===== src/rtl/unary_binary_dot_mac_if.sv =====
// unary_binary_dot_mac_if: operand/result handshake bundle for the unary/binary dot-product MAC
interface unary_binary_dot_mac_if #(
    parameter int SIZE  = 4,
    parameter int LANES = 4,
    parameter int OUT_W = 16
);
    logic                  in_valid;
    logic                  in_ready;
    logic [LANES*SIZE-1:0] a;
    logic [LANES*SIZE-1:0] b;
    logic [SIZE-1:0]       c;
    logic                  acc_en;
    logic                  out_valid;
    logic                  out_ready;
    logic [OUT_W-1:0]      out;

    modport master (
        output in_valid, a, b, c, acc_en, out_ready,
        input  in_ready, out_valid, out
    );

    modport slave (
        input  in_valid, a, b, c, acc_en, out_ready,
        output in_ready, out_valid, out
    );
endinterface


===== src/rtl/unary_binary_dot_mac.sv =====
// unary_binary_dot_mac: multi-lane dot-product MAC, a/c streamed as thermometer pulses, b applied as binary masks
module unary_binary_dot_mac #(
    parameter int SIZE  = 4,
    parameter int LANES = 4,
    parameter int OUT_W = 16
) (
    input logic                   clk,
    input logic                   reset_n,
    unary_binary_dot_mac_if.slave bus
);
    localparam int ADD_W = SIZE + $clog2(LANES + 1) + 1;
    localparam logic [1:0] S_IDLE = 2'd0, S_RUN = 2'd1, S_DONE = 2'd2;

    logic [1:0]            r_state;
    logic [LANES*SIZE-1:0] r_a;
    logic [LANES*SIZE-1:0] r_b;
    logic [SIZE-1:0]       r_c;
    logic [SIZE-1:0]       r_len;
    logic [SIZE-1:0]       r_cnt;
    logic [OUT_W-1:0]      r_acc;
    logic [OUT_W-1:0]      r_out;
    logic [SIZE-1:0]       w_len;
    logic [ADD_W-1:0]      w_addend;
    logic [OUT_W-1:0]      w_acc_next;
    logic [OUT_W-1:0]      w_seed;

    // Run length is the longest thermometer among all a lanes and c
    always_comb begin
        w_len = bus.c;
        for (int k = 0; k < LANES; k++)
            w_len = (bus.a[k*SIZE +: SIZE] > w_len) ? bus.a[k*SIZE +: SIZE] : w_len;
    end

    always_comb begin
        w_addend = ADD_W'(r_cnt < r_c);
        for (int k = 0; k < LANES; k++)
            w_addend = w_addend + ((r_cnt < r_a[k*SIZE +: SIZE]) ? ADD_W'(r_b[k*SIZE +: SIZE]) : '0);
    end

    assign w_acc_next    = r_acc + OUT_W'(w_addend);
    assign w_seed        = bus.acc_en ? r_out : '0;
    assign bus.in_ready  = (r_state == S_IDLE);
    assign bus.out_valid = (r_state == S_DONE);
    assign bus.out       = r_out;

    always_ff @(posedge clk or negedge reset_n) begin
        if (!reset_n) begin
            r_state <= S_IDLE;
            r_a     <= '0;
            r_b     <= '0;
            r_c     <= '0;
            r_len   <= '0;
            r_cnt   <= '0;
            r_acc   <= '0;
            r_out   <= '0;
        end else begin
            case (r_state)
                S_IDLE: if (bus.in_valid) begin
                    r_a   <= bus.a;
                    r_b   <= bus.b;
                    r_c   <= bus.c;
                    r_len <= w_len;
                    r_cnt <= '0;
                    r_acc <= w_seed;
                    if (w_len == '0) begin
                        r_out   <= w_seed;
                        r_state <= S_DONE;
                    end else begin
                        r_state <= S_RUN;
                    end
                end
                S_RUN: begin
                    r_acc <= w_acc_next;
                    r_cnt <= r_cnt + SIZE'(1);
                    if (r_cnt == r_len - SIZE'(1)) begin
                        r_out   <= w_acc_next;
                        r_state <= S_DONE;
                    end
                end
                S_DONE: if (bus.out_ready) r_state <= S_IDLE;
                default: r_state <= S_IDLE;
            endcase
        end
    end
endmodule


===== src/flat_wrapper.sv =====
// flat-port wrapper written by rule: the top's interface ports become plain ports
module unary_binary_dot_mac_flat 
#(
    parameter int SIZE  = 4,
    parameter int LANES = 4,
    parameter int OUT_W = 16
)
  (clk, reset_n, bus_in_valid, bus_a, bus_b, bus_c, bus_acc_en, bus_out_ready, bus_in_ready, bus_out_valid, bus_out);
  unary_binary_dot_mac_if #(.SIZE(SIZE), .LANES(LANES), .OUT_W(OUT_W)) bus_i ();
  input logic clk;
  input logic reset_n;
  input wire logic [$bits(bus_i.in_valid)-1:0] bus_in_valid;
  input wire logic [$bits(bus_i.a)-1:0] bus_a;
  input wire logic [$bits(bus_i.b)-1:0] bus_b;
  input wire logic [$bits(bus_i.c)-1:0] bus_c;
  input wire logic [$bits(bus_i.acc_en)-1:0] bus_acc_en;
  input wire logic [$bits(bus_i.out_ready)-1:0] bus_out_ready;
  output wire logic [$bits(bus_i.in_ready)-1:0] bus_in_ready;
  output wire logic [$bits(bus_i.out_valid)-1:0] bus_out_valid;
  output wire logic [$bits(bus_i.out)-1:0] bus_out;
  assign bus_i.in_valid = bus_in_valid;
  assign bus_i.a = bus_a;
  assign bus_i.b = bus_b;
  assign bus_i.c = bus_c;
  assign bus_i.acc_en = bus_acc_en;
  assign bus_i.out_ready = bus_out_ready;
  assign bus_in_ready = bus_i.in_ready;
  assign bus_out_valid = bus_i.out_valid;
  assign bus_out = bus_i.out;
  unary_binary_dot_mac #(.SIZE(SIZE), .LANES(LANES), .OUT_W(OUT_W)) u_core (.clk(clk), .reset_n(reset_n), .bus(bus_i));
endmodule

===== config.mk =====
export PLATFORM = ihp-sg13g2
export DESIGN_NAME = unary_binary_dot_mac_flat
export DESIGN_NICKNAME = d
export VERILOG_FILES = /design/src/rtl/unary_binary_dot_mac_if.sv /design/src/rtl/unary_binary_dot_mac.sv /design/src/flat_wrapper.sv
export SDC_FILE = /design/constraint.sdc
export NUM_CORES = 1
export LEC_CHECK = 0
export ABC_AREA = 1
export BUFFER_PORTS_ARGS = -buffer_cell sg13g2_buf_2
export CELL_PAD_IN_SITES_DETAIL_PLACEMENT = 1
export CELL_PAD_IN_SITES_GLOBAL_PLACEMENT = 2
export CORE_MARGIN = 24
export CORE_UTILIZATION = 40
export CTS_CLUSTER_DIAMETER = 120
export DETAILED_ROUTE_END_ITERATION = 6
export PLACE_DENSITY_LB_ADDON = 0.1
export REMOVE_ABC_BUFFERS = 1
export SLEW_MARGIN = 20
export SYNTH_ARGS = -nofsm -noshare
export SYNTH_HDL_FRONTEND = slang
export SYNTH_SLANG_ARGS = --single-unit

===== constraint.sdc =====
create_clock -name clk -period 8.6 [get_ports clk]
set_input_delay 0.43 -clock clk [delete_from_list [all_inputs] [get_ports clk]]
set_output_delay 0.43 -clock clk [all_outputs]
set_load 0.01 [all_outputs]

==> impl_metrics.csv, run 1 <==
group,metric,value,unit
min_path,worstHoldStart,"u_core.r_c[0]",
floorplan,rows,40,
floorplan,die_area,41000,µm²
floorplan,die_w,202,µm
synth,synth_area,9540,µm²
sta,fmax,284,MHz
drt,dr_total_vias,4669,
cells_and_area,syn2layout_area_growth,13.3,%
synth,synth-simple-area-share,34.6,%
floorplan,pin_count,59,
clocking,worstSkewPairLatency,0.29,ns
synth,ys_seq_elements,78,
sta,setup_tns,0,ns
clocking,cts_tree,"done",
grt,grt_usage,6.53,%
clocking,cts_hold_buf,0,
clocking,ctsResizeCount,0,
sta,drv_fanout,1,
critical_path,r2r_cells,31,
floorplan,fp.dieH,202,µm
critical_path,critical-path-top-delay-family,"simple AND/OR/NAND/NOR gates",
critical_path,path_class,"flip-flop to flip-flop",
sta,max_slew_margin,86.0,%
job,cap_violations,0,
synth,syn_area_per_cell,13.2,µm²
synth,synth_comb_area_leader,"simple AND/OR/NAND/NOR gates",
synth,yosysSeqAreaShare,40.0,%
critical_path,worstPathArrival,3.70,ns
critical_path,cpPeakStageDelay,0.35,ns
drt,remaining_drc_errors,0,
synth,synth_area_leaders,"dfrbpq_1 (40%), nand2_1 (16%), o21ai_1 (5.2%)",
critical_path,crit_path_frequent_cell,"nand2_1",
synth,synth.top_cells.by_count,"nand2_1 (207), dfrbpq_1 (78), inv_1 (68), nor2_1 (68), o21ai_1 (55)",
synth,ys_warn_count,1,
drt,ant_nets,0,
critical_path,cp-end-kind,"flip-flop",
grt,antenna_found_initial,0,
placed_design,dp_hpwl,16200,µm
drt,finalWirelength,19700,µm
sta,finalCriticalPeriod,3.52,ns
min_path,min_path_type,"flip-flop to flip-flop",
min_path,holdPathStages,2,
placed_design,portBuffers,58,
clocking,cts_max_path_buffers,2,
synth,synthXorXnorAreaFrac,3.65,%
clocking,clock_sinks,78,
run_status,status,"finished, violations left",
synth,ys.flop_type,"dfrbpq_1",
clocking,htree_levels,4,
sta,whs,0.290,ns
sta,min_period_over_period,41.0,%
grt,grt_pass1_wl,31800,µm
cells_and_area,nets,855,
grt,grt_pass1_vias,5026,
cells_and_area,drive_gt1_share,14.3,%
critical_path,start_kind,"flip-flop",
grt,grt_overflow,0,
sta,slew_viol_final,0,
drt,drt-metal2-wl,10800,µm
synth,synth_cell_types,34,
sta,rsz0062_at_grt,"false",
critical_path,rr_startpoint,"u_core.r_cnt[3]",
floorplan,nWellTaps,0,
sta,finalClockSkew,0.00544,ns
sta,hold_viol_final,0,
clocking,clkSlewWorstSetupHoldPaths,0.03,ns
drt,drt_iter0_drc,213,
clocking,root_buffer,"buf_8",
critical_path,cp_slowest_cell,"dfrbpq_1",
drt,wl_per_cell,24.2,µm
critical_path,reg2reg_to,"u_core.bus.out[13]",
drt,viasPerCell,5.74,
synth,synth_top_cell_by_area,"dfrbpq_1",
min_path,holdPathEnd,"u_core.r_c[0]",
placed_design,gp_congestion,0.521,
sta,worst_pin_slew,0.351,ns
synth,synth.most_common_cell,"nand2_1",
drt,wl_metal3,8650,µm
critical_path,worstPathRequired,8.78,ns
synth,synth-compound-area-share,9.64,%
cells_and_area,antennaDiodeCount,0,
critical_path,crit_fanout,8,
drt,firstDrtPassIters,4,
synth,syn-instance-count,724,
clocking,cts_setup_buffers,0,
synth,synth_top_area_share,40.0,%
grt,grt_max_degree,17,
clocking,numCtsBuffers,17,
run_status,violations,"max-fanout violations",
sta,setup_violations,0,
critical_path,path_buf_inv,5,
floorplan,initial_utilization,41.0,%
floorplan,core_area,23300,µm²
drt,routed-wl-metal4,212,µm
critical_path,r2r_slack,5.08,ns
synth,synthMuxAreaShare,4.56,%
## how the worst max path moves through the flow
stage / startpoint / endpoint / slack, ns / depth (start not counted)
after CTS: bus_c[3] / u_core.bus.out[2] / 5.08 / 39
final: u_core.r_cnt[3] / u_core.bus.out[13] / 5.08 / 31
after global routing: bus_c[3] / u_core.bus.out[1] / 4.64 / 37
after global placement: bus_c[3] / u_core.bus.out[2] / 4.97 / 39
after detailed placement: bus_c[3] / u_core.bus.out[3] / 4.80 / 39
after floorplan: bus_a[3] / u_core.bus.out[13] / 5.56 / 36
## tightest hold or removal path: cells and delay by family (launching register included)
| kind | cells | cell delay (ns) |
|---|---|---|
| and+or+nand+nor | 1 | 0.04 |
| AOI/OAI and AO/OA | 1 | 0.04 |
| DFF | 1 | 0.17 |
## state kept, by name (all words and copies together), names as in the netlist
signal and flops:
u_core.r_state 2, u_core.r_cnt 4, u_core.r_a 16, u_core.bus.out 16, u_core.r_c 4, u_core.r_acc 16
u_core.r_b 16, u_core.r_len 4
## area by class of cell
type	count	area, µm²
Timing Repair Buffer	91	766
Multi-Input combinational cell	553	5000
Clock buffer	17	749
Fill cell	1689	12500
Inverter	73	459
Sequential cell	78	3820
Clock inverter	2	10.9
## layer usage
metal	part of all wire (%)	up-vias	GRT usage [%]
Metal1	-	2542	-
Metal2	55	2069	16.4
Metal3	44	54	10.4
Metal4	1.1	4	0
Metal5	0.056	-	0
## kinds of logic (layout without fill, tap and decap cells)
| group | Yosys count | in the layout |
|---|---|---|
| compound gates | 98 | 98 |
| xor+xnor | 24 | 24 |
| buf+inv | 93 | 183 |
| flops | 78 | 78 |
| mux | 24 | 24 |
| simple gates | 407 | 407 |
## placed cells by master, fill, tap and decap left out, drive strengths merged
cell,count
and3,1
nand3b,4
a22oi,3
nor4,1
nor2,72
dfrbpq,78
inv,75
nand2b,14
o21ai,55
a21oi,36
and2,2
buf,108
nand2,231
a21o,4
nor2b,25
nand3,46
nand4,3
xor2,6
xnor2,18
mux2,24
nor3,8
## stage by stage
step,instances,worst slack [ns],instance area (µm²),util [%]
detailed placement,795,4.80,10000,43.1
finish,814,5.08,10800,46.4
CTS,814,5.08,10800,46.4
global route,814,4.64,10800,46.4
global placement,795,4.97,10000,43.1
floorplan,704,5.56,9280,-
Power of run 1 is not shown: default switching activity piles up to over one toggle a cycle in this logic, so the estimate is an artifact.
==> run 2: changes to the inputs <==
CORE_UTILIZATION = 34   (was 40)
clock period = 3.1 ns   (was 8.6 ns; I/O delays follow)
==> impl_metrics.csv, run 2 (same netlist as run 1, synthesis figures left out) <==
group,metric,value,unit
drt,wl_per_cell,23.1,µm
drt,ant_nets,0,
sta,rsz0062_at_grt,"true",
cells_and_area,final_cell_mix,"nand2_1 (182), buf_1 (101), dfrbpq_1 (75), inv_1 (67), buf_2 (61)",
placed_design,place_area,10400,µm²
drt,finalWirelength,20900,µm
sta,finalClockSkew,0.0162,ns
clocking,htree_levels,4,
clocking,worstSkewPairLatency,0.31,ns
floorplan,initial_utilization,35.1,%
critical_path,cpPeakStageDelay,0.20,ns
cells_and_area,drive_gt1_share,21.0,%
grt,grt_pass1_vias,5256,
drt,dr_total_vias,4941,
critical_path,worstPathRequired,3.28,ns
grt,grt_pass1_wl,32600,µm
critical_path,cp_slowest_cell,"dfrbpq_2",
cells_and_area,syn2layout_area_growth,25.1,%
sta,finalCriticalPeriod,3.05,ns
critical_path,start_kind,"flip-flop",
floorplan,core_area,27200,µm²
clocking,cts_tree,"done",
drt,drt_iter0_drc,216,
grt,grt_usage,6.11,%
grt,antenna_found_initial,0,
clocking,clock_sinks,78,
sta,min_period_over_period,98.5,%
floorplan,die_w,216,µm
sta,hold_viol_final,0,
placed_design,gp_congestion,0.482,
clocking,root_buffer,"buf_8",
drt,drt-metal2-wl,11700,µm
clocking,numCtsBuffers,17,
clocking,cts_max_path_buffers,2,
cells_and_area,nets,946,
sta,drv_fanout,1,
drt,routed-wl-metal4,76,µm
cells_and_area,fin_area,11900,µm²
sta,setup_violations,0,
floorplan,rows,43,
critical_path,cp-end-kind,"flip-flop",
cells_and_area,layout_commonest_cell,"nand2_1",
placed_design,dp_hpwl,16900,µm
grt,grt_overflow,0,
drt,viasPerCell,5.46,
sta,slew_viol_final,0,
floorplan,pin_count,59,
floorplan,nWellTaps,0,
drt,remaining_drc_errors,0,
floorplan,fp.dieH,216,µm
sta,worst_pin_slew,0.362,ns
placed_design,portBuffers,58,
job,cap_violations,0,
run_status,violations,"max-fanout violations",
critical_path,path_class,"flip-flop to flip-flop",
cells_and_area,antennaDiodeCount,0,
clocking,clkSlewWorstSetupHoldPaths,0.03,ns
min_path,min_path_type,"input port to flip-flop",
critical_path,crit_path_frequent_cell,"nand2_2",
sta,fmax,328,MHz
sta,max_slew_margin,85.6,%
run_status,status,"finished, violations left",
drt,wl_metal3,9140,µm
grt,grt_max_degree,17,
floorplan,die_area,46500,µm²
critical_path,worstPathArrival,3.23,ns
critical_path,crit_fanout,8,
drt,firstDrtPassIters,4,
[run 2: per-stage QoR]
step                      setup TNS, ns  util, %  hold WS [ns]  cells  worst slack (ns)
after floorplan                       0        -         0.252    704             0.249
after global placement           -0.149     38.2         0.281    837           -0.0214
after detailed placement          -1.43     38.2         0.283    837            -0.158
after CTS                             0     41.0        0.0117    856            0.0336
after global routing              -3.93     43.8        0.0161    905            -0.340
final                                 0     43.8        0.0549    905            0.0468
[run 2: area by class of cell]
| type | count | area (µm²) |
|---|---|---|
| fillers | 2025 | 15300 |
| inverters | 73 | 464 |
| multi-input cells | 553 | 5240 |
| flip-flops and latches | 78 | 3830 |
| clock inverters | 2 | 10.9 |
| clock buffers | 17 | 749 |
| repair buffers | 182 | 1650 |
[run 2: final timing paths]
check / start / end / slack [ns] / cells after the start
worst max register to register: u_core.r_cnt[3] / u_core.r_acc[15] / 0.05 / 31
worst min register to register: u_core.r_a[12] / u_core.r_a[12] / 0.29 / 2
worst max-delay path: u_core.r_cnt[3] / u_core.r_acc[15] / 0.05 / 31
worst min-delay path: bus_b[15] / u_core.r_b[15] / 0.05 / 2
min in group asynchronous: reset_n / u_core.r_acc[14] / 0.07 / 1
max in group asynchronous: reset_n / u_core.r_b[14] / 2.28 / 4
[run 2: repair_timing]
| item | 4_1_cts | 5_1_grt |
|---|---|---|
| hold endpoints to repair | 0 | 13 |
| setup buffers | 0 | 36 |
| gates resized for setup | 0 | 73 |
| setup endpoints to repair | 0 | 26 |
| hold buffers | 0 | 13 |
[run 2: critical path, delay by kind of cell, from the launching register on]
family,cells,cell delay (ns)
buffers and inverters,5,0.42
XOR/XNOR,5,0.67
AND/OR/NAND/NOR,21,1.62
flip-flops,1,0.20
[run 2: layer usage]
| metal | vias to the layer above | share of wire (%) | track usage [%] |
|---|---|---|---|
| Metal1 | 2739 | - | - |
| Metal2 | 2183 | 56 | 14.8 |
| Metal3 | 19 | 44 | 10.1 |
| Metal4 | 0 | 0.36 | 0 |
| Metal5 | - | 0 | 0 |
Power of run 2 is left out for the same reason.
